[src/rtl/imem_load_arbiter_pkg.sv]
// Shared types and constants for the instruction-RAM load arbiter.
package imem_pkg;
  localparam int AW_DEF        = 6;
  localparam int STEAL_MAX_DEF = 4;

  localparam logic [4:0] OP_NOP  = 5'd0;
  localparam logic [4:0] OP_HALT = 5'd1;

  typedef enum logic [1:0] {
    BOOT   = 2'd0,
    LOAD   = 2'd1,
    RUN    = 2'd2,
    HALTED = 2'd3
  } state_t;

  function automatic logic is_halt(input logic [15:0] insn);
    return insn[15:11] == OP_HALT;
  endfunction
endpackage

[src/rtl/imem_load_arbiter_if.sv]
// Bus bundle between the instruction RAM arbiter and its fetch, loader and debug users.
interface imem_load_arbiter_if #(parameter int AW = imem_pkg::AW_DEF);
  logic [15:0]   i_addr;
  logic          fetch_en;
  logic [15:0]   i_out;
  logic          cpu_stall;
  logic          ld_start;
  logic          ld_valid;
  logic [15:0]   ld_data;
  logic          ld_ready;
  logic          ld_done;
  logic [AW:0]   ld_count;
  logic          ld_err;
  logic          dbg_rd_req;
  logic [AW-1:0] dbg_rd_addr;
  logic [15:0]   dbg_rd_data;
  logic          dbg_rd_valid;
  logic          halted;
  logic          addr_fault;

  modport slave (
    input  i_addr, fetch_en, ld_start, ld_valid, ld_data, ld_done, dbg_rd_req, dbg_rd_addr,
    output i_out, cpu_stall, ld_ready, ld_count, ld_err, dbg_rd_data, dbg_rd_valid,
           halted, addr_fault
  );

  modport master (
    output i_addr, fetch_en, ld_start, ld_valid, ld_data, ld_done, dbg_rd_req, dbg_rd_addr,
    input  i_out, cpu_stall, ld_ready, ld_count, ld_err, dbg_rd_data, dbg_rd_valid,
           halted, addr_fault
  );
endinterface

[src/rtl/imem_load_arbiter_ram.sv]
// Instruction RAM: one synchronous write port, one combinational read port whose
// address is switched between the fetch and debug sides.
module imem_ram #(
  parameter int AW = imem_pkg::AW_DEF
) (
  input  logic          clk,
  input  logic          we,
  input  logic [AW-1:0] waddr,
  input  logic [15:0]   wdata,
  input  logic [AW-1:0] fetch_addr,
  input  logic [AW-1:0] dbg_addr,
  input  logic          dbg_sel,
  output logic [15:0]   rdata
);
  logic [15:0] mem [2**AW];

  always_ff @(posedge clk) begin
    if (we) mem[waddr] <= wdata;
  end

  assign rdata = mem[dbg_sel ? dbg_addr : fetch_addr];
endmodule

[src/rtl/imem_load_arbiter.sv]
// Sequences the instruction RAM between the host loader, the CPU fetch stage and a
// debug read port that steals a fetch slot after waiting STEAL_MAX cycles.
// state | meaning: BOOT stalled idle, LOAD host writing, RUN fetching, HALTED stopped on HALT
module imem_load_arbiter
  import imem_pkg::*;
#(
  parameter int AW        = AW_DEF,
  parameter int STEAL_MAX = STEAL_MAX_DEF
) (
  input logic                clk,
  input logic                r_st,
  imem_load_arbiter_if.slave bus
);
  localparam int CW = $clog2(STEAL_MAX + 1);

  state_t        state;
  logic [AW:0]   ld_count;
  logic          ld_err;
  logic [CW-1:0] wait_cnt;
  logic          dbg_rd_valid;
  logic [15:0]   dbg_rd_data;
  logic          addr_fault;

  logic          addr_ok;
  logic          fetch_busy;
  logic          ld_ready;
  logic          wr_en;
  logic          dbg_pending;
  logic          steal;
  logic          grant;
  logic          halt_hit;
  logic [15:0]   rd_data;
  logic [15:0]   i_out;

  assign addr_ok    = (bus.i_addr[15:AW] == '0);
  assign fetch_busy = (state == RUN) && bus.fetch_en;
  assign ld_ready   = (state == LOAD) && !ld_count[AW];
  assign wr_en      = ld_ready && bus.ld_valid && !bus.ld_start;
  // The requester holds dbg_rd_req through its valid pulse; do not serve it twice.
  assign dbg_pending = bus.dbg_rd_req && !dbg_rd_valid;
  assign steal       = dbg_pending && fetch_busy && (wait_cnt == CW'(STEAL_MAX));
  assign grant       = dbg_pending && !wr_en && (!fetch_busy || steal);
  assign i_out       = addr_ok ? rd_data : {OP_NOP, 11'd0};
  assign halt_hit    = fetch_busy && !steal && addr_ok && is_halt(i_out);

  imem_ram #(.AW(AW)) u_ram (
    .clk       (clk),
    .we        (wr_en),
    .waddr     (ld_count[AW-1:0]),
    .wdata     (bus.ld_data),
    .fetch_addr(bus.i_addr[AW-1:0]),
    .dbg_addr  (bus.dbg_rd_addr),
    .dbg_sel   (grant),
    .rdata     (rd_data)
  );

  always_ff @(posedge clk or negedge r_st) begin
    if (!r_st) begin
      state        <= BOOT;
      ld_count     <= '0;
      ld_err       <= 1'b0;
      wait_cnt     <= '0;
      dbg_rd_valid <= 1'b0;
      dbg_rd_data  <= '0;
      addr_fault   <= 1'b0;
    end else begin
      dbg_rd_valid <= grant;
      addr_fault   <= fetch_busy && !steal && !addr_ok;

      if (grant) begin
        dbg_rd_data <= rd_data;
        wait_cnt    <= '0;
      end else if (dbg_pending && fetch_busy) begin
        wait_cnt <= wait_cnt + CW'(1);
      end else if (!dbg_pending) begin
        wait_cnt <= '0;
      end

      if (bus.ld_start) begin
        ld_count <= '0;
        ld_err   <= 1'b0;
      end else if (wr_en) begin
        ld_count <= ld_count + (AW+1)'(1);
      end else if ((state == LOAD) && bus.ld_valid && ld_count[AW]) begin
        ld_err <= 1'b1;
      end

      case (state)
        BOOT, LOAD, HALTED: begin
          if (bus.ld_start)     state <= LOAD;
          else if (bus.ld_done) state <= RUN;
        end
        RUN: begin
          if (bus.ld_start)  state <= LOAD;
          else if (halt_hit) state <= HALTED;
        end
        default: state <= BOOT;
      endcase
    end
  end

  assign bus.i_out        = i_out;
  assign bus.cpu_stall    = (state != RUN) || steal;
  assign bus.ld_ready     = ld_ready;
  assign bus.ld_count     = ld_count;
  assign bus.ld_err       = ld_err;
  assign bus.dbg_rd_data  = dbg_rd_data;
  assign bus.dbg_rd_valid = dbg_rd_valid;
  assign bus.halted       = (state == HALTED);
  assign bus.addr_fault   = addr_fault;
endmodule

[src/flat_wrapper.sv]
// flat-port wrapper written by rule: the top's interface ports become plain ports
module imem_load_arbiter_flat import imem_pkg::*;
#(
  parameter int AW        = AW_DEF,
  parameter int STEAL_MAX = STEAL_MAX_DEF
)
  (clk, r_st, bus_i_addr, bus_fetch_en, bus_ld_start, bus_ld_valid, bus_ld_data, bus_ld_done, bus_dbg_rd_req, bus_dbg_rd_addr, bus_i_out, bus_cpu_stall, bus_ld_ready, bus_ld_count, bus_ld_err, bus_dbg_rd_data, bus_dbg_rd_valid, bus_halted, bus_addr_fault);
  imem_load_arbiter_if #(.AW(AW)) bus_i ();
  input logic clk;
  input logic r_st;
  input wire logic [$bits(bus_i.i_addr)-1:0] bus_i_addr;
  input wire logic [$bits(bus_i.fetch_en)-1:0] bus_fetch_en;
  input wire logic [$bits(bus_i.ld_start)-1:0] bus_ld_start;
  input wire logic [$bits(bus_i.ld_valid)-1:0] bus_ld_valid;
  input wire logic [$bits(bus_i.ld_data)-1:0] bus_ld_data;
  input wire logic [$bits(bus_i.ld_done)-1:0] bus_ld_done;
  input wire logic [$bits(bus_i.dbg_rd_req)-1:0] bus_dbg_rd_req;
  input wire logic [$bits(bus_i.dbg_rd_addr)-1:0] bus_dbg_rd_addr;
  output wire logic [$bits(bus_i.i_out)-1:0] bus_i_out;
  output wire logic [$bits(bus_i.cpu_stall)-1:0] bus_cpu_stall;
  output wire logic [$bits(bus_i.ld_ready)-1:0] bus_ld_ready;
  output wire logic [$bits(bus_i.ld_count)-1:0] bus_ld_count;
  output wire logic [$bits(bus_i.ld_err)-1:0] bus_ld_err;
  output wire logic [$bits(bus_i.dbg_rd_data)-1:0] bus_dbg_rd_data;
  output wire logic [$bits(bus_i.dbg_rd_valid)-1:0] bus_dbg_rd_valid;
  output wire logic [$bits(bus_i.halted)-1:0] bus_halted;
  output wire logic [$bits(bus_i.addr_fault)-1:0] bus_addr_fault;
  assign bus_i.i_addr = bus_i_addr;
  assign bus_i.fetch_en = bus_fetch_en;
  assign bus_i.ld_start = bus_ld_start;
  assign bus_i.ld_valid = bus_ld_valid;
  assign bus_i.ld_data = bus_ld_data;
  assign bus_i.ld_done = bus_ld_done;
  assign bus_i.dbg_rd_req = bus_dbg_rd_req;
  assign bus_i.dbg_rd_addr = bus_dbg_rd_addr;
  assign bus_i_out = bus_i.i_out;
  assign bus_cpu_stall = bus_i.cpu_stall;
  assign bus_ld_ready = bus_i.ld_ready;
  assign bus_ld_count = bus_i.ld_count;
  assign bus_ld_err = bus_i.ld_err;
  assign bus_dbg_rd_data = bus_i.dbg_rd_data;
  assign bus_dbg_rd_valid = bus_i.dbg_rd_valid;
  assign bus_halted = bus_i.halted;
  assign bus_addr_fault = bus_i.addr_fault;
  imem_load_arbiter #(.AW(AW), .STEAL_MAX(STEAL_MAX)) u_core (.clk(clk), .r_st(r_st), .bus(bus_i));
endmodule
[config.mk]
export PLATFORM = asap7
export DESIGN_NAME = imem_load_arbiter_flat
export DESIGN_NICKNAME = d
export VERILOG_FILES = /design/src/rtl/imem_load_arbiter_pkg.sv /design/src/rtl/imem_load_arbiter_if.sv /design/src/rtl/imem_load_arbiter_ram.sv /design/src/rtl/imem_load_arbiter.sv /design/src/flat_wrapper.sv
export SDC_FILE = /design/constraint.sdc
export NUM_CORES = 1
export LEC_CHECK = 0
export BUFFER_PORTS_ARGS = -buffer_cell BUFx2_ASAP7_75t_R
export CORE_ASPECT_RATIO = 1.2
export CORE_MARGIN = 1
export CORE_UTILIZATION = 35
export CORNER = BC
export DETAILED_ROUTE_END_ITERATION = 16
export PLACE_DENSITY = 0.61
export SYNTH_ARGS = -nofsm -noshare
export SYNTH_HDL_FRONTEND = slang
export SYNTH_SLANG_ARGS = --single-unit
[constraint.sdc]
# times in ps, capacitances in fF
create_clock -name clk -period 880 [get_ports clk]
set_clock_uncertainty 5 [all_clocks]
set_input_delay 44 -clock clk [delete_from_list [all_inputs] [get_ports clk]]
set_output_delay 44 -clock clk [all_outputs]
set_load 3 [all_outputs]
# Word level (Yosys, flattened, before mapping)
# Memory sizes are Yosys's and may differ from the RTL's.
# Cells that the tools add are included.
# totals
ff_bits	31
ram_bits	1024
input_bits	45
out_inout_bits	45
n_memories	1
# classes
n_addsub	2
eq_ne	10
mux	17
reduce_logical	31
# memory_table
memory	words	width	read_ports	rd_clocked_by_memory_dff	write_ports	line	rtl
u_core.u_ram.mem	64	16	1	0	1	imem_load_arbiter_ram.sv:15	logic [15:0] mem [2**AW];
# ops
operator	n
$mux W16	1
$logic_and A1 B1 Y1	15
$mux W7	2
$logic_not A10 Y1	1
$mux W3	3
$mux W2	4
$add A7 B1 Y7 const B	1
$logic_not A1 Y1	7
$mux W6	1
$ne A3 B3 Y1 const B	2
$eq A5 B1 Y1 const B	1
$mux W1	5
$eq A2 B2 Y1 const B	2
$ne A2 B2 Y1 const B	2
$pmux W2 S2	1
$reduce_and A2 Y1	2
$reduce_bool A2 Y1	2
$add A3 B1 Y3 const B	1
$eq A3 B3 Y1 const B	1
$ne A3 B2 Y1 const B	1
$reduce_or A3 Y1	1
$eq A2 B1 Y1 const B	1
$logic_not A2 Y1	1
$logic_or A1 B1 Y1	2

# Longest topological paths before layout
# Gate-level depths: netlist of run 1.
# An unclocked memory read counts as a cell.
# logic_depth
word_depth	15
depth_mapped	16

# Cells and area by module
# A second synthesis of run 1 with hierarchy kept.
# hier_totals
cells_unflattened	5328
area_unflattened_um2	712.364
# by_module_without_submodules
mod	instances	cells_each	area_each_um2
imem_ram	1	5153	688.628
imem_load_arbiter	1	175	23.736

# Worst setup path before layout of run 1
# No wires, ideal clock.
# synth_path
kind	register to output
start	register u_core.state[0]
end	output bus_i_out[14]
arrival_time_ps	351.3
slack_ps	479.7
stages_incl_launch_ff	14
path_buffers	3
path_cell_list	DFFASRHQNx1 > INVx2 > AND5x2 > AOI221x1 > BUFx3 > BUFx3 > AND2x2 > BUFx2 > OA211x2 > OR4x1 > OA211x2 > OAI22x1 > AOI211x1 > NOR2x1
# synth_via
elab_chain_len	10
elab_cells_between_ends	16
classes_between	2 x eq/ne; 2 x mux; 11 x reduce/logical; 1 x memory
# synth_rtl
element	line	rtl
start: declaration	imem_load_arbiter.sv:16	state_t state;
start signal: assignment	imem_load_arbiter.sv:59	state <= BOOT;
start signal: assignment	imem_load_arbiter.sv:90	if (bus.ld_start) state <= LOAD;
start signal: assignment	imem_load_arbiter.sv:91	else if (bus.ld_done) state <= RUN;
$eq A2 B1 Y1	imem_load_arbiter.sv:37	assign ld_ready = (state == LOAD) && !ld_count[AW];
$logic_and A1 B1 Y1	imem_load_arbiter.sv:37	
$logic_and A1 B1 Y1 (2 in series)	imem_load_arbiter.sv:38	assign wr_en = ld_ready && bus.ld_valid && !bus.ld_start;
$logic_not A1 Y1	imem_load_arbiter.sv:42	assign grant = dbg_pending && !wr_en && (!fetch_busy || steal);
$logic_and A1 B1 Y1	imem_load_arbiter.sv:42	
$logic_and A1 B1 Y1 (*)	imem_load_arbiter.sv:42	
$mux W6 (*)	imem_load_arbiter_ram.sv:21	assign rdata = mem[dbg_sel ? dbg_addr : fetch_addr];
$mem_v2 Z64 W16 (*)	n/a	
$mux W16 (*)	imem_load_arbiter.sv:43	assign i_out = addr_ok ? rd_data : {OP_NOP, 11'd0};
end: declaration	flat_wrapper.sv:19	output wire logic [$bits(bus_i.i_out)-1:0] bus_i_out;
# Mark *: on every way between the ends. The rest lies on a longest branch, timed or not.

# Final worst setup path of run 1
# layout_path
start	register u_core.state[0]
end	output bus_i_out[5]
# Same word-level chain as after synthesis.

==> results.md, run 1 <==
| Stage | Item | This run |
|:---|:---|:---|
| die | Effective utilization at floorplan | 35.1% |
| worst setup path | Number of cells traversed by the worst register-to-register path | 13 |
| worst setup path | Worst setup SP type | flip-flop |
| hold path | Startpoint of the tightest hold check path | bus_ld_data[7] |
| timing | Part of the cycle the worst path needs | 84.7% |
| worst setup path | Arr. time, crit path | 696 ps |
| clocking | Clock transition at the registers of the reported paths | 27 ps |
| die | Die Footprint | 2210 um^2 |
| timing | Actual transition at the worst max-transition pin | 338 ps |
| clocking | Root buf cell | BUFx16f_ASAP7_75t_R |
| synthesis | Proportion of register bits with asynchronous set or reset after synthesis | 2.94% |
| synthesis | Primary flip-flop cell chosen by synthesis mapping | DFFHQNx1_ASAP7_75t_R |
| placed design | Instance area at placement | 692 um^2 |
| placed design | RePlAce Congestion | 0.582 |
| die | Std-Cell Rows | 182 |
| synthesis | Sequential cell area fraction in the yosys report | 43.9% |
| finish | Area grow syn2layout | 2.07% |
| timing | Final hold violations | 0 |
| synthesis | Instance count of the mapped netlist | 5,407 |
| synthesis | Most frequent cell after synthesis | AO21x1_ASAP7_75t_R |
| timing | Accumulated negative setup slack | 0 ps |
| worst setup path | Critical setup path kind | flip-flop to output port |
| placed design | DP Wirelength | 11,600 um |
| hold path | WHS Endpoint | u_core.u_ram.mem[60][7]$_DFFE_PP_ |
| timing | Final min period | 745 ps |
| synthesis | Mean cell area of the mapped netlist | 0.131 um^2 |
| detailed routing | Mean routed wirelength per cell | 3.49 um |
| worst setup path | Type of destination of the critical path | output port |
| detailed routing | DRC errors left | 0 |
| clocking | Clock Path Buffers | 3 |
| worst setup path | Required time of the critical path | 831 ps |
| detailed routing | Wl on M2 | 7250 um |
| finish | Post-route design area | 722 um^2 |
| die | DIE WIDTH | 43.0 um |
| global routing | Vias in the first global route | 41,800 |
| detailed routing | Antenna Nets Post-Route | 0 |
| clocking | TritonCTS Buffers | 51 |
| synthesis | Count of state elements after synthesis | 1,055 |
| hold path | Number of cells on the worst hold path | 2 |
| synthesis | Ranking of synthesized cells by instance count | AO21x1_ASAP7_75t_R (1,290), NOR2x1_ASAP7_75t_R (1,044), DFFHQNx1_ASAP7_75t_R (1,024), BUFx2_ASAP7_75t_R (596), AND3x1_ASAP7_75t_R (494) |
| timing | Number of pins with negative max-slew slack in the final report | 56 |
| detailed routing | M4 WL post-DR | 2060 um |
| power and ir drop | Leakage power figure | 453 nW |
| clocking | TritonCTS clock tree | built |
| global routing | Remaining Overflow, GRT | 0 |
| clocking | Sinks on Clock Net | 1,055 |
| worst setup path | CP max FO | 79 |
| synthesis | Total number of yosys warnings | 1 |
| placed design | Port Buffers | 89 |
| synthesis | Count of distinct cell types in the synthesized netlist | 39 |
| detailed routing | Detailed-route vias per instance | 8.94 |
| finish | Layout Cells excl Fill | 5,558 |
| synthesis | Cell taking the most area after synthesis | DFFHQNx1_ASAP7_75t_R |
| worst setup path | Endpoint of the worst register-to-register path | u_core.state[0]$_DFFE_PN0P_ |
| global routing | Wire length of the first global-routing pass | 27,400 um |
| detailed routing | Detail Route M3 WL | 9720 um |
| synthesis | Dominant cells by area after synthesis | DFFHQNx1_ASAP7_75t_R (42%), AO21x1_ASAP7_75t_R (16%), NOR2x1_ASAP7_75t_R (13%) |
| detailed routing | Wirelength, routed | 19,400 um |
| global routing | Maximum number of pins on one net before global-route repair | 145 |
| power and ir drop | Pwr Total | 4.14 mW |
| synthesis | Share of Yosys cell area claimed by the top area cell type | 42.2% |
| clocking | Number of gates given a new drive strength after cts | 0 |
| finish | Net total in the final layout | 5,105 |
| timing | Achievable frequency | 1.34 GHz |
| timing | Final number of setup-violating endpoints | 0 |
| die | Core Region | 2010 um^2 |
| outcome | Violated checks | slew limit |
| die | Ports | 90 |
| timing | Setup repair after global routing missed its margin | no |
| placed design | DP Cell Count | 5,446 |
| synthesis | Post-synthesis instance area | 708 um^2 |
| finish | Share of final-layout standard cells stronger than drive strength 1 | 13.5% |
| detailed routing | Initial DRT Pass Iterations | 6 |
| power and ir drop | PwrDens | 5730 nW/um^2 |
| detailed routing | Total number of vias | 49,700 |
| die | Height of the chip | 51.3 um |
| timing | Max-Slew Margin vs Limit | -5.65% |
| run | Max cap viols | 0 |
| finish | Ant. Diodes | 0 |
| worst setup path | Worst reg2reg path startpoint | u_core.state[0]$_DFFE_PN0P_ |
| clocking | H-Tree Level Count | 2 |
| timing | Hold Worst Slack | 7.16 ps |
| worst setup path | Worst reg2reg setup slack | 219 ps |
| global routing | Overall fraction of global-route tracks in use | 10.1% |
| power and ir drop | IR Drop Worst-Case VDD | 2.82 mV |
| clocking | # Post-CTS Setup Buffers | 0 |
| detailed routing | Number of DRC markers in iteration 0 | 1,438 |
| hold path | Type of the worst min-delay path | primary input to flip-flop |
| clocking | Source-to-sink clock delay at the later pin of the worst-skew pair | 77 ps |
| outcome | Result of the run | finished with violations |
[per-layer routing]
layer	global-route usage, %	vias to the layer above	part of all wire [%]
M1	-	18200	-
M2	23.3	28100	37
M3	21.6	3225	50
M4	2.40	192	11
M5	1.51	0	2.0
M6	0	0	0
M7	0	-	0
[worst max-delay path by stage]
stage                                     start       endpoint  slack (ps)
floorplan           u_core.state[0]$_DFFE_PN0P_  bus_i_out[14]         480
global placement                   bus_ld_start   bus_i_out[9]         227
detailed placement                 bus_ld_start   bus_i_out[9]         215
CTS                 u_core.state[0]$_DFFE_PN0P_   bus_i_out[9]         148
global route        u_core.state[0]$_DFFE_PN0P_  bus_i_out[10]         125
finish              u_core.state[0]$_DFFE_PN0P_   bus_i_out[5]         135
[kinds of logic (layout without fill, tap and decap cells)]
family / Yosys count / in the layout / synth area share (%)
AO/OA/AOI/OAI: 1867 / 1867 / 26.8
other: 1 / 31 / 0.00618
flip-flops: 1055 / 1055 / 43.9
XOR/XNOR: 2 / 2 / 0.0453
AND/OR/NAND/NOR: 1836 / 1836 / 22.8
buffers and inverters: 646 / 311 / 6.51
[worst max-delay path: stages, from the launching register on]
cell                     delay, ps
DFFASRHQNx1_ASAP7_75t_R         63
INVx2_ASAP7_75t_R               17
AND5x2_ASAP7_75t_R              65
AO211x2_ASAP7_75t_R             92
NAND2x2_ASAP7_75t_R             52
BUFx6f_ASAP7_75t_R              37
BUFx6f_ASAP7_75t_R              47
OA211x2_ASAP7_75t_R             31
OR3x1_ASAP7_75t_R               23
AND3x1_ASAP7_75t_R              19
OR3x1_ASAP7_75t_R               32
AND2x2_ASAP7_75t_R              24
NOR2x1_ASAP7_75t_R               8
BUFx2_ASAP7_75t_R               20
[flip-flops by register name, indices dropped and copies added (netlist names)]
name	flops
u_core.bus.addr_fault	1
u_core.bus.dbg_rd_data	16
u_core.bus.dbg_rd_valid	1
u_core.bus.ld_count	7
u_core.bus.ld_err	1
u_core.state	2
u_core.u_ram.mem	1024
u_core.wait_cnt	3
[per-stage QoR]
| stage | setup slack (ps) | utilization, % |
|---|---|---|
| 5_1_grt | 125 | 35.9 |
| 6_report | 135 | 35.9 |
| 3_3_place_gp | 227 | 34.3 |
| 3_5_place_dp | 215 | 34.3 |
| 4_1_cts | 148 | 35.9 |
| 2_1_floorplan | 480 | - |
[layout by cell type, fill, tap and decap left out, types with 5 or more instances in the layout]
cell                     instances
BUFx24_ASAP7_75t_R              49
AND3x1_ASAP7_75t_R             494
DFFHQNx1_ASAP7_75t_R          1024
AND4x1_ASAP7_75t_R              10
OR3x1_ASAP7_75t_R              128
OA22x2_ASAP7_75t_R              27
OA222x2_ASAP7_75t_R             32
DFFASRHQNx1_ASAP7_75t_R         31
OA33x2_ASAP7_75t_R               6
AO32x1_ASAP7_75t_R               8
NOR2x1_ASAP7_75t_R            1044
BUFx2_ASAP7_75t_R              110
OA211x2_ASAP7_75t_R            201
TIEHIx1_ASAP7_75t_R             31
AOI211x1_ASAP7_75t_R            15
INVx3_ASAP7_75t_R                7
AO21x1_ASAP7_75t_R            1290
INVx1_ASAP7_75t_R               40
BUFx12_ASAP7_75t_R              16
OR4x1_ASAP7_75t_R               13
BUFx16f_ASAP7_75t_R              5
BUFx3_ASAP7_75t_R               51
OAI22x1_ASAP7_75t_R              5
NAND2x1_ASAP7_75t_R             52
AND2x2_ASAP7_75t_R              78
BUFx4f_ASAP7_75t_R              10
OAI21x1_ASAP7_75t_R             10
OA21x2_ASAP7_75t_R              56
BUFx6f_ASAP7_75t_R              15
AO221x1_ASAP7_75t_R            180
AOI21x1_ASAP7_75t_R             21
[what timing repair did]
action,in CTS,in global routing
endpoints found under the hold margin,67,0
hold buffers,17,0
endpoints found under the setup margin,0,0
[final cells by class]
type,count,area (um^2)
Fill cell,9066,1290
Multi-Input combinational cell,3705,351
Timing Repair Buffer,174,14.8
Inverter,42,1.87
Sequential cell,1055,310
Tap cell,456,13.3
Clock buffer,82,27.8
Tie cell,31,1.36
Clock inverter,13,1.39
[report_power, final]
part           switching [mW]  total, mW  internal, mW
Clock                   0.657       1.60         0.945
Sequential             0.0384       1.91          1.87
Combinational           0.357      0.629         0.272
(Power assumes the default switching activity.)
==> run 2: changes to the inputs <==
PLACE_DENSITY = 0.63   (was 0.61)
clock period = 670 ps   (was 880 ps; I/O delays follow)
==> run 2 against run 1 <==
Net effect: the flow still finishes with violations (slew limit); total power is 31% higher; register-to-register slack worse by 110 ps; core utilization rose by 0.22 points; critical path depth up 2; largest cell class unchanged; global-route usage fell by 0.36 points; clock-buffer cell count is 1 lower; clock power increased by 29%; critical path type unchanged; sequential share of layout area shrank 0.26 points; non-clock buffer count up 55; die area unchanged.
==> results.md, run 2 (synthesis results as in run 1) <==
| Stage | Item | This run | Change |
|:---|:---|:---|:---|
| worst setup path | Critical-path cell with the highest stage delay | DFFASRHQNx1_ASAP7_75t_R | was AO211x2_ASAP7_75t_R |
| detailed routing | Initial DRT Pass Iterations | 5 | was 6 |
| clocking | Sinks on Clock Net | 1,055 | unchanged |
| power and ir drop | Net switching power of the design | 1.38 mW | was 1.05 mW |
| global routing | Vias in the first global route | 42,800 | was 41,800 |
| die | Effective utilization at floorplan | 35.1% | unchanged |
| timing | Achievable frequency | 1.51 GHz |  |
| outcome | Violated checks | slew limit | unchanged |
| finish | Count of filler cells inserted in the layout | 8,969 | was 9,066 |
| global routing | Overall fraction of global-route tracks in use | 9.73% | was 10.1% |
| hold path | WHS Endpoint | u_core.u_ram.mem[12][15]$_DFFE_PP_ | was u_core.u_ram.mem[60][7]$_DFFE_PP_ |
| finish | Area grow syn2layout | 2.70% | was 2.07% |
| detailed routing | Wl on M2 | 7050 um | was 7250 um |
| global routing | Maximum number of pins on one net before global-route repair | 146 | was 145 |
| clocking | Source-to-sink clock delay at the later pin of the worst-skew pair | 80 ps | was 77 ps |
| detailed routing | DRC errors left | 0 | unchanged |
| finish | Most used cells in the layout excluding fill and tap cells | AO21x1_ASAP7_75t_R (1,290), NOR2x1_ASAP7_75t_R (1,044), DFFHQNx1_ASAP7_75t_R (1,024) | unchanged |
| power and ir drop | IR Drop Worst-Case VDD | 2.95 mV | was 2.82 mV |
| clocking | TritonCTS clock tree | built | unchanged |
| detailed routing | Mean routed wirelength per cell | 3.34 um | was 3.49 um |
| placed design | DP Wirelength | 11,000 um | was 11,600 um |
| power and ir drop | Proportion of total power due to net switching | 25.5% | was 25.4% |
| placed design | Port Buffers | 89 | unchanged |
| detailed routing | Number of DRC markers in iteration 0 | 1,378 | was 1,438 |
| worst setup path | Worst setup path startpoint | u_core.state[0]$_DFFE_PN0P_ | unchanged |
| worst setup path | Worst setup SP type | flip-flop | unchanged |
| detailed routing | Wirelength, routed | 18,700 um | was 19,400 um |
| timing | Accumulated negative setup slack | 0 ps | unchanged |
| worst setup path | Arr. time, crit path | 625 ps | was 696 ps |
| detailed routing | Detail Route M3 WL | 9370 um | was 9720 um |
| worst setup path | Worst reg2reg setup slack | 110 ps | was 219 ps |
| worst setup path | Required time of the critical path | 632 ps | was 831 ps |
| clocking | Clock transition at the registers of the reported paths | 16 ps | was 27 ps |
| power and ir drop | Leakage power figure | 457 nW | was 453 nW |
| finish | Ant. Diodes | 0 | unchanged |
| timing | Part of the cycle the worst path needs | 99.1% |  |
| timing | Final hold violations | 0 | unchanged |
| die | Std-Cell Rows | 182 | unchanged |
| hold path | Type of the worst min-delay path | primary input to flip-flop | unchanged |
| power and ir drop | Part of the total power dissipated in combinational logic | 15.3% | was 15.2% |
| finish | Largest regs | u_core.u_ram.mem: 1024 flops, u_core.bus.dbg_rd_data: 16 flops, u_core.bus.ld_count: 7 flops | unchanged |
| global routing | Remaining Overflow, GRT | 0 | unchanged |
| timing | Actual transition at the worst max-transition pin | 326 ps | was 338 ps |
| clocking | Clock Path Buffers | 3 | unchanged |
| power and ir drop | Power Internal | 4.03 mW | was 3.09 mW |
| worst setup path | CP max stage delay | 52 ps | was 92 ps |
| worst setup path | Cells along the critical path | INVx2 -> AND5x2 -> BUFx3 -> AO211x2 -> BUFx6f -> BUFx16f -> AND3x1 -> AO221x1 -> OA211x2 -> OR3x1 -> AND3x1 -> OR3x1 -> AND2x2 -> NOR2x1 -> BUFx2 | was INVx2 -> AND5x2 -> AO211x2 -> NAND2x2 -> BUFx6f -> BUFx6f -> OA211x2 -> OR3x1 -> AND3x1 -> OR3x1 -> AND2x2 -> NOR2x1 -> BUFx2 |
| run | Max cap viols | 0 | unchanged |
| timing | Number of pins with negative max-slew slack in the final report | 11 | was 56 |
| finish | Post-route design area | 727 um^2 | was 722 um^2 |
| power and ir drop | Part of the power in the clock network | 38.3% | was 38.7% |
| detailed routing | Total number of vias | 49,600 | was 49,700 |
| finish | Share of final-layout standard cells stronger than drive strength 1 | 14.4% | was 13.5% |
| detailed routing | M4 WL post-DR | 1930 um | was 2060 um |
| clocking | Number of gates given a new drive strength after cts | 0 | unchanged |
| die | Height of the chip | 51.3 um | unchanged |
| worst setup path | Critical setup path kind | flip-flop to output port | unchanged |
| worst setup path | Worst reg2reg path startpoint | u_core.state[1]$_DFFE_PN0P_ | was u_core.state[0]$_DFFE_PN0P_ |
| outcome | Result of the run | finished with violations | unchanged |
| global routing | Wire length of the first global-routing pass | 26,700 um | was 27,400 um |
| finish | Most frequent standard cell in the layout excluding fill and tap cells | AO21x1_ASAP7_75t_R | unchanged |
| worst setup path | Type of destination of the critical path | output port | unchanged |
| power and ir drop | PwrDens | 7450 nW/um^2 | was 5730 nW/um^2 |
| placed design | Instance area at placement | 694 um^2 | was 692 um^2 |
| clocking | Root buf cell | BUFx16f_ASAP7_75t_R | unchanged |
| timing | Max-Slew Margin vs Limit | -1.79% | was -5.65% |
| timing | Final min period | 664 ps |  |
| timing | Setup repair after global routing missed its margin | no | unchanged |
| placed design | RePlAce Congestion | 0.577 | was 0.582 |
| die | Core Region | 2010 um^2 | unchanged |
| hold path | Number of cells on the worst hold path | 2 | unchanged |
| finish | Number of flip-flops in the largest register | 1,024 | unchanged |
| detailed routing | Antenna Nets Post-Route | 0 | unchanged |
| die | Die Footprint | 2210 um^2 | unchanged |
| die | DIE WIDTH | 43.0 um | unchanged |
| detailed routing | Detailed-route vias per instance | 8.84 | was 8.94 |
| worst setup path | Number of cells traversed by the worst register-to-register path | 14 | was 13 |
| worst setup path | Endpoint of the worst register-to-register path | u_core.state[0]$_DFFE_PN0P_ | unchanged |
| worst setup path | CP max FO | 69 | was 79 |
| hold path | Startpoint of the tightest hold check path | bus_ld_data[15] | was bus_ld_data[7] |
| clocking | H-Tree Level Count | 2 | unchanged |
| clocking | TritonCTS Buffers | 51 | unchanged |
| die | Ports | 90 | unchanged |
| finish | Largest register by flop count | u_core.u_ram.mem | unchanged |
| timing | Final number of setup-violating endpoints | 0 | unchanged |
| finish | Net total in the final layout | 5,161 | was 5,105 |
| power and ir drop | Sequential Power Share | 46.4% | was 46.1% |
[run 2: worst max path at each step]
stage | to | depth (start not counted)
2_1_floorplan | bus_i_out[14] | 13
3_3_place_gp | bus_i_out[10] | 15
3_5_place_dp | bus_i_out[3] | 15
4_1_cts | bus_i_out[3] | 14
5_1_grt | bus_i_out[3] | 15
6_report | bus_i_out[5] | 15
[run 2: critical path, delay by kind of cell, from the launching register on]
family / cells / cell delay (ps)
buf+inv: 5 / 133
compound gates: 3 / 84
simple gates: 7 / 170
flops: 1 / 52
[run 2: metal layers]
layer	GRT usage, %	up-vias
M7	0	-
M6	0	0
M5	1.49	2
M4	2.30	192
M3	20.8	3071
M2	22.5	28000
M1	-	18300
[run 2: repair_timing]
action	4_1_cts	5_1_grt
hold buffers	42	0
endpoints found under the hold margin	170	0
setup endpoints to repair	0	12
setup buffers	0	4
[run 2: layout make-up]
class                      count  area [um^2]  share of cell area [%]
multi-input combinational   3706          351                    48.4
sequential                  1055          310                    42.7
inverter                      42         1.87                   0.257
clock inverter                14         1.47                   0.203
clock buffer                  81         27.1                    3.73
tie                           31         1.36                   0.187
tap                          456         13.3                    1.83
timing repair buffer         229         19.9                    2.73
[run 2: power by group through the flow]
stage	clock (mW)	sequential, mW	combinational (mW)
2_1_floorplan	0	2.59	0.678
3_3_place_gp	0	2.59	0.808
3_5_place_dp	0	2.59	0.809
4_1_cts	2.08	2.51	0.817
5_1_grt	2.15	2.51	0.855
6_report	2.07	2.51	0.828
[run 2: stage by stage]
step	setup slack [ps]	hold slack, ps	power (mW)	instances	utilization, %
finish	6.31	9.85	5.41	5614	36.1
global route	15.3	6.58	5.51	5614	36.1
CTS	14.0	2.14	5.41	5607	36.0
detailed placement	101	39.0	3.40	5470	34.5
global placement	109	39.2	3.40	5470	34.5
floorplan	280	11.6	3.27	5437	-
==> run 3: changes to the inputs <==
SYNTH_HIERARCHICAL = 1   (was unset)
SYNTH_MINIMUM_KEEP_SIZE = 0   (was unset)
==> run 3 against run 2 <==
Net effect: register-to-register slack lost 69 ps; die area grew 0.65%; total power grew 0.93%; critical path depth grew 1; combinational power grew 7.9%; non-clock buffer count shrank 20; critical path type unchanged; clock-buffer cell count grew 2; the run now ends clean; via count shrank 3.1%.
==> results.md, run 3 <==
| Stage | Item | This run | Change |
|:---|:---|:---|:---|
| detailed routing | Detail Route M3 WL | 8490 um | was 9370 um |
| power and ir drop | PwrDens | 7450 nW/um^2 | about the same |
| die | Effective utilization at floorplan | 35.2% | was 35.1% |
| clocking | Source-to-sink clock delay at the later pin of the worst-skew pair | 80 ps | about the same |
| finish | Ant. Diodes | 0 | unchanged |
| finish | Largest regs | u_core/u_ram/mem: 1024 flops, u_core/bus.dbg_rd_data: 16 flops, u_core/bus.ld_count: 7 flops | was u_core.u_ram.mem: 1024 flops, u_core.bus.dbg_rd_data: 16 flops, u_core.bus.ld_count: 7 flops |
| synthesis | Ranking of synthesized cells by instance count | AO21x1_ASAP7_75t_R (1,116), NOR2x1_ASAP7_75t_R (1,079), DFFHQNx1_ASAP7_75t_R (1,024), BUFx2_ASAP7_75t_R (502), OA211x2_ASAP7_75t_R (202) | was AO21x1_ASAP7_75t_R (1,290), NOR2x1_ASAP7_75t_R (1,044), DFFHQNx1_ASAP7_75t_R (1,024), BUFx2_ASAP7_75t_R (596), AND3x1_ASAP7_75t_R (494) |
| placed design | RePlAce Congestion | 0.566 | was 0.577 |
| detailed routing | Mean routed wirelength per cell | 3.17 um | was 3.34 um |
| detailed routing | M4 WL post-DR | 1640 um | was 1930 um |
| synthesis | Area fraction in compound gates after synthesis | 29.4% | was 26.8% |
| die | Height of the chip | 51.4 um | was 51.3 um |
| finish | Final Util | 36.3% | was 36.1% |
| placed design | Port Buffers | 89 | unchanged |
| global routing | Wire length of the first global-routing pass | 25,500 um | was 26,700 um |
| outcome | Result of the run | completed | was finished with violations |
| die | DIE WIDTH | 43.2 um | was 43.0 um |
| worst setup path | Type of destination of the critical path | output port | unchanged |
| timing | Actual transition at the worst max-transition pin | 290 ps | was 326 ps |
| synthesis | Count of state elements after synthesis | 1,055 | unchanged |
| finish | Largest register by flop count | u_core/u_ram/mem | was u_core.u_ram.mem |
| power and ir drop | Pwr Total | 5.46 mW | was 5.41 mW |
| worst setup path | Critical setup path kind | flip-flop to output port | unchanged |
| synthesis | Count of distinct cell types in the synthesized netlist | 41 | was 39 |
| clocking | Root buf cell | BUFx16f_ASAP7_75t_R | unchanged |
| die | Die Footprint | 2220 um^2 | was 2210 um^2 |
| timing | Number of pins with negative max-slew slack in the final report | 0 | was 11 |
| synthesis | Combinational family with the most area after synthesis | compound AO/OA/AOI/OAI gates | unchanged |
| timing | Part of the cycle the worst path needs | 99.9% | was 99.1% |
| timing | Final number of setup-violating endpoints | 0 | unchanged |
| synthesis | Proportion of register bits with asynchronous set or reset after synthesis | 2.94% | unchanged |
| synthesis | Share of Yosys cell area claimed by the top area cell type | 41.9% | was 42.2% |
| placed design | DP Cell Count | 5,414 | was 5,470 |
| global routing | Remaining Overflow, GRT | 0 | unchanged |
| global routing | Overall fraction of global-route tracks in use | 9.16% | was 9.73% |
| worst setup path | Worst setup SP type | flip-flop | unchanged |
| run | Max cap viols | 0 | unchanged |
| finish | Net total in the final layout | 5,108 | was 5,161 |
| detailed routing | DRC errors left | 0 | unchanged |
| detailed routing | Detailed-route vias per instance | 8.65 | was 8.84 |
| finish | Most frequent standard cell in the layout excluding fill and tap cells | AO21x1_ASAP7_75t_R | unchanged |
| synthesis | Simple-gate share of the synthesized area | 20.2% | was 22.8% |
| timing | Hold Worst Slack | 15.0 ps | was 9.85 ps |
| finish | Most used cells in the layout excluding fill and tap cells | AO21x1_ASAP7_75t_R (1,116), NOR2x1_ASAP7_75t_R (1,079), DFFHQNx1_ASAP7_75t_R (1,024) | was AO21x1_ASAP7_75t_R (1,290), NOR2x1_ASAP7_75t_R (1,044), DFFHQNx1_ASAP7_75t_R (1,024) |
| worst setup path | Required time of the critical path | 632 ps | about the same |
| placed design | DP Wirelength | 10,400 um | was 11,000 um |
| finish | Area grow syn2layout | 2.92% | was 2.70% |
| timing | Achievable frequency | 1.49 GHz | was 1.51 GHz |
| synthesis | Post-synthesis share of cell area spent on xor and xnor gates | 0.0675% | was 0.0453% |
| synthesis | Sequential cell area fraction in the yosys report | 43.6% | was 43.9% |
| finish | Layout Cells excl Fill | 5,563 | was 5,614 |
| synthesis | Primary flip-flop cell chosen by synthesis mapping | DFFHQNx1_ASAP7_75t_R | unchanged |
| synthesis | Arithmetic-cell share of the synthesized area counting full adders, half adders and majority gates | 0% | unchanged |
| detailed routing | Antenna Nets Post-Route | 0 | unchanged |
| placed design | Instance area at placement | 700 um^2 | was 694 um^2 |
| clocking | TritonCTS Buffers | 52 | was 51 |
| synthesis | Mean cell area of the mapped netlist | 0.134 um^2 | was 0.131 um^2 |
| clocking | Clock Path Buffers | 3 | unchanged |
| finish | Post-route design area | 733 um^2 | was 727 um^2 |
| finish | Share of final-layout standard cells stronger than drive strength 1 | 18.2% | was 14.4% |
| power and ir drop | IR Drop Worst-Case VDD | 3.48 mV | was 2.95 mV |
| hold path | Type of the worst min-delay path | primary input to flip-flop | unchanged |
| clocking | Clock transition at the registers of the reported paths | 19 ps | was 16 ps |
| die | Core Region | 2020 um^2 | was 2010 um^2 |
| synthesis | Cell taking the most area after synthesis | DFFHQNx1_ASAP7_75t_R | unchanged |
| detailed routing | Wirelength, routed | 17,600 um | was 18,700 um |
| detailed routing | Number of DRC markers in iteration 0 | 1,049 | was 1,378 |
| worst setup path | Arr. time, crit path | 631 ps | was 625 ps |
| synthesis | Post-synthesis instance area | 712 um^2 | was 708 um^2 |
| global routing | Maximum number of pins on one net before global-route repair | 133 | was 146 |
| worst setup path | CP max FO | 121 | was 69 |
| power and ir drop | Leakage power figure | 455 nW | was 457 nW |
| clocking | H-Tree Level Count | 2 | unchanged |
| global routing | Vias in the first global route | 40,800 | was 42,800 |
| clocking | Sinks on Clock Net | 1,055 | unchanged |
| finish | Number of flip-flops in the largest register | 1,024 | unchanged |
| synthesis | Most frequent cell after synthesis | AO21x1_ASAP7_75t_R | unchanged |
| synthesis | Dominant cells by area after synthesis | DFFHQNx1_ASAP7_75t_R (42%), AO21x1_ASAP7_75t_R (14%), NOR2x1_ASAP7_75t_R (13%) | was DFFHQNx1_ASAP7_75t_R (42%), AO21x1_ASAP7_75t_R (16%), NOR2x1_ASAP7_75t_R (13%) |
| timing | Final hold violations | 0 | unchanged |
| detailed routing | Wl on M2 | 7210 um | was 7050 um |
| timing | Accumulated negative setup slack | 0 ps | unchanged |
| detailed routing | Total number of vias | 48,100 | was 49,600 |
| detailed routing | Initial DRT Pass Iterations | 4 | was 5 |
| timing | Max-Slew Margin vs Limit | 9.25% | was -1.79% |
| die | Std-Cell Rows | 182 | unchanged |
| synthesis | Total number of yosys warnings | 34 | was 1 |
| clocking | TritonCTS clock tree | built | unchanged |
| synthesis | Instance count of the mapped netlist | 5,328 | was 5,407 |
| finish | Count of filler cells inserted in the layout | 8,896 | was 8,969 |
| die | Ports | 90 | unchanged |
| timing | Worst Setup Slack, final | 0.665 ps | was 6.31 ps |
| placed design | Place WS | 105 ps | was 101 ps |
| timing | Final min period | 669 ps | was 664 ps |
run 3: final cells by class:
cell class	count	area [um^2]	share of cell area [%]
tap	456	13.3	1.81
sequential	1055	310	42.3
timing repair buffer	209	18.7	2.55
inverter	140	6.21	0.847
clock buffer	83	27.5	3.75
multi-input combinational	3574	354	48.3
tie	31	1.36	0.185
clock inverter	15	1.85	0.253
run 3: report_power, final:
| group | switching, mW | leakage, nW | internal, mW |
|---|---|---|---|
| combinational | 0.497 | 295 | 0.396 |
| sequential | 0.0346 | 131 | 2.44 |
| clock | 0.864 | 29.1 | 1.23 |
| total | 1.40 | 455 | 4.06 |
run 3: path summary, 6_finish.rpt:
check / startpoint / slack [ps] / to / cells past startpoint
setup / recovery: u_core/state[1]$_DFFE_PN0P_ / 0.7 / bus_i_out[4] / 16
hold / removal: bus_ld_data[6] / 15 / u_core/u_ram/mem[20][6]$_DFFE_PP_ / 3
setup reg to reg: u_core/state[1]$_DFFE_PN0P_ / 41 / u_core/state[0]$_DFFE_PN0P_ / 21
hold reg to reg: u_core/u_ram/mem[36][2]$_DFFE_PP_ / 44 / u_core/u_ram/mem[36][2]$_DFFE_PP_ / 2
max in group asynchronous: r_st / 587 / u_core/bus.dbg_rd_data[8]$_DFFE_PN0P_ / 6
min in group asynchronous: r_st / 22 / u_core/bus.ld_count[3]$_DFFE_PN0P_ / 6
run 3: metal layers:
layer,GRT usage [%],share of wire [%],vias up
M6,0,0,0
M2,23.0,41,27300
M4,1.74,9.3,187
M1,-,-,17800
M3,18.5,48,2811
M7,0,0,-
M5,1.25,1.8,0
run 3: kinds of logic (layout without fill, tap and decap cells):
group / after synthesis / after routing
compound gates: 1944 / 1944
simple gates: 1627 / 1627
flops: 1055 / 1055
buf+inv: 698 / 447
xor+xnor: 3 / 3
other cells: 1 / 31
run 3: timing repair:
item,CTS,global route
setup endpoints to repair,0,16
resized for setup,0,3
hold endpoints to repair,157,0
setup buffers,0,5
hold buffers,45,0
run 3: critical path, stage by stage, from the launching register on:
cell and delay (ps):
DFFASRHQNx1_ASAP7_75t_R 55, INVx1_ASAP7_75t_R 15, AND3x2_ASAP7_75t_R 21, AO221x2_ASAP7_75t_R 33, INVx4_ASAP7_75t_R 16, NAND2x2_ASAP7_75t_R 11
BUFx10_ASAP7_75t_R 24, OAI21x1_ASAP7_75t_R 22, BUFx6f_ASAP7_75t_R 21, BUFx24_ASAP7_75t_R 20, AOI211x1_ASAP7_75t_R 41, OR4x1_ASAP7_75t_R 31
OA21x2_ASAP7_75t_R 16, OA221x2_ASAP7_75t_R 34, OA211x2_ASAP7_75t_R 33, AND2x2_ASAP7_75t_R 16, BUFx2_ASAP7_75t_R 17
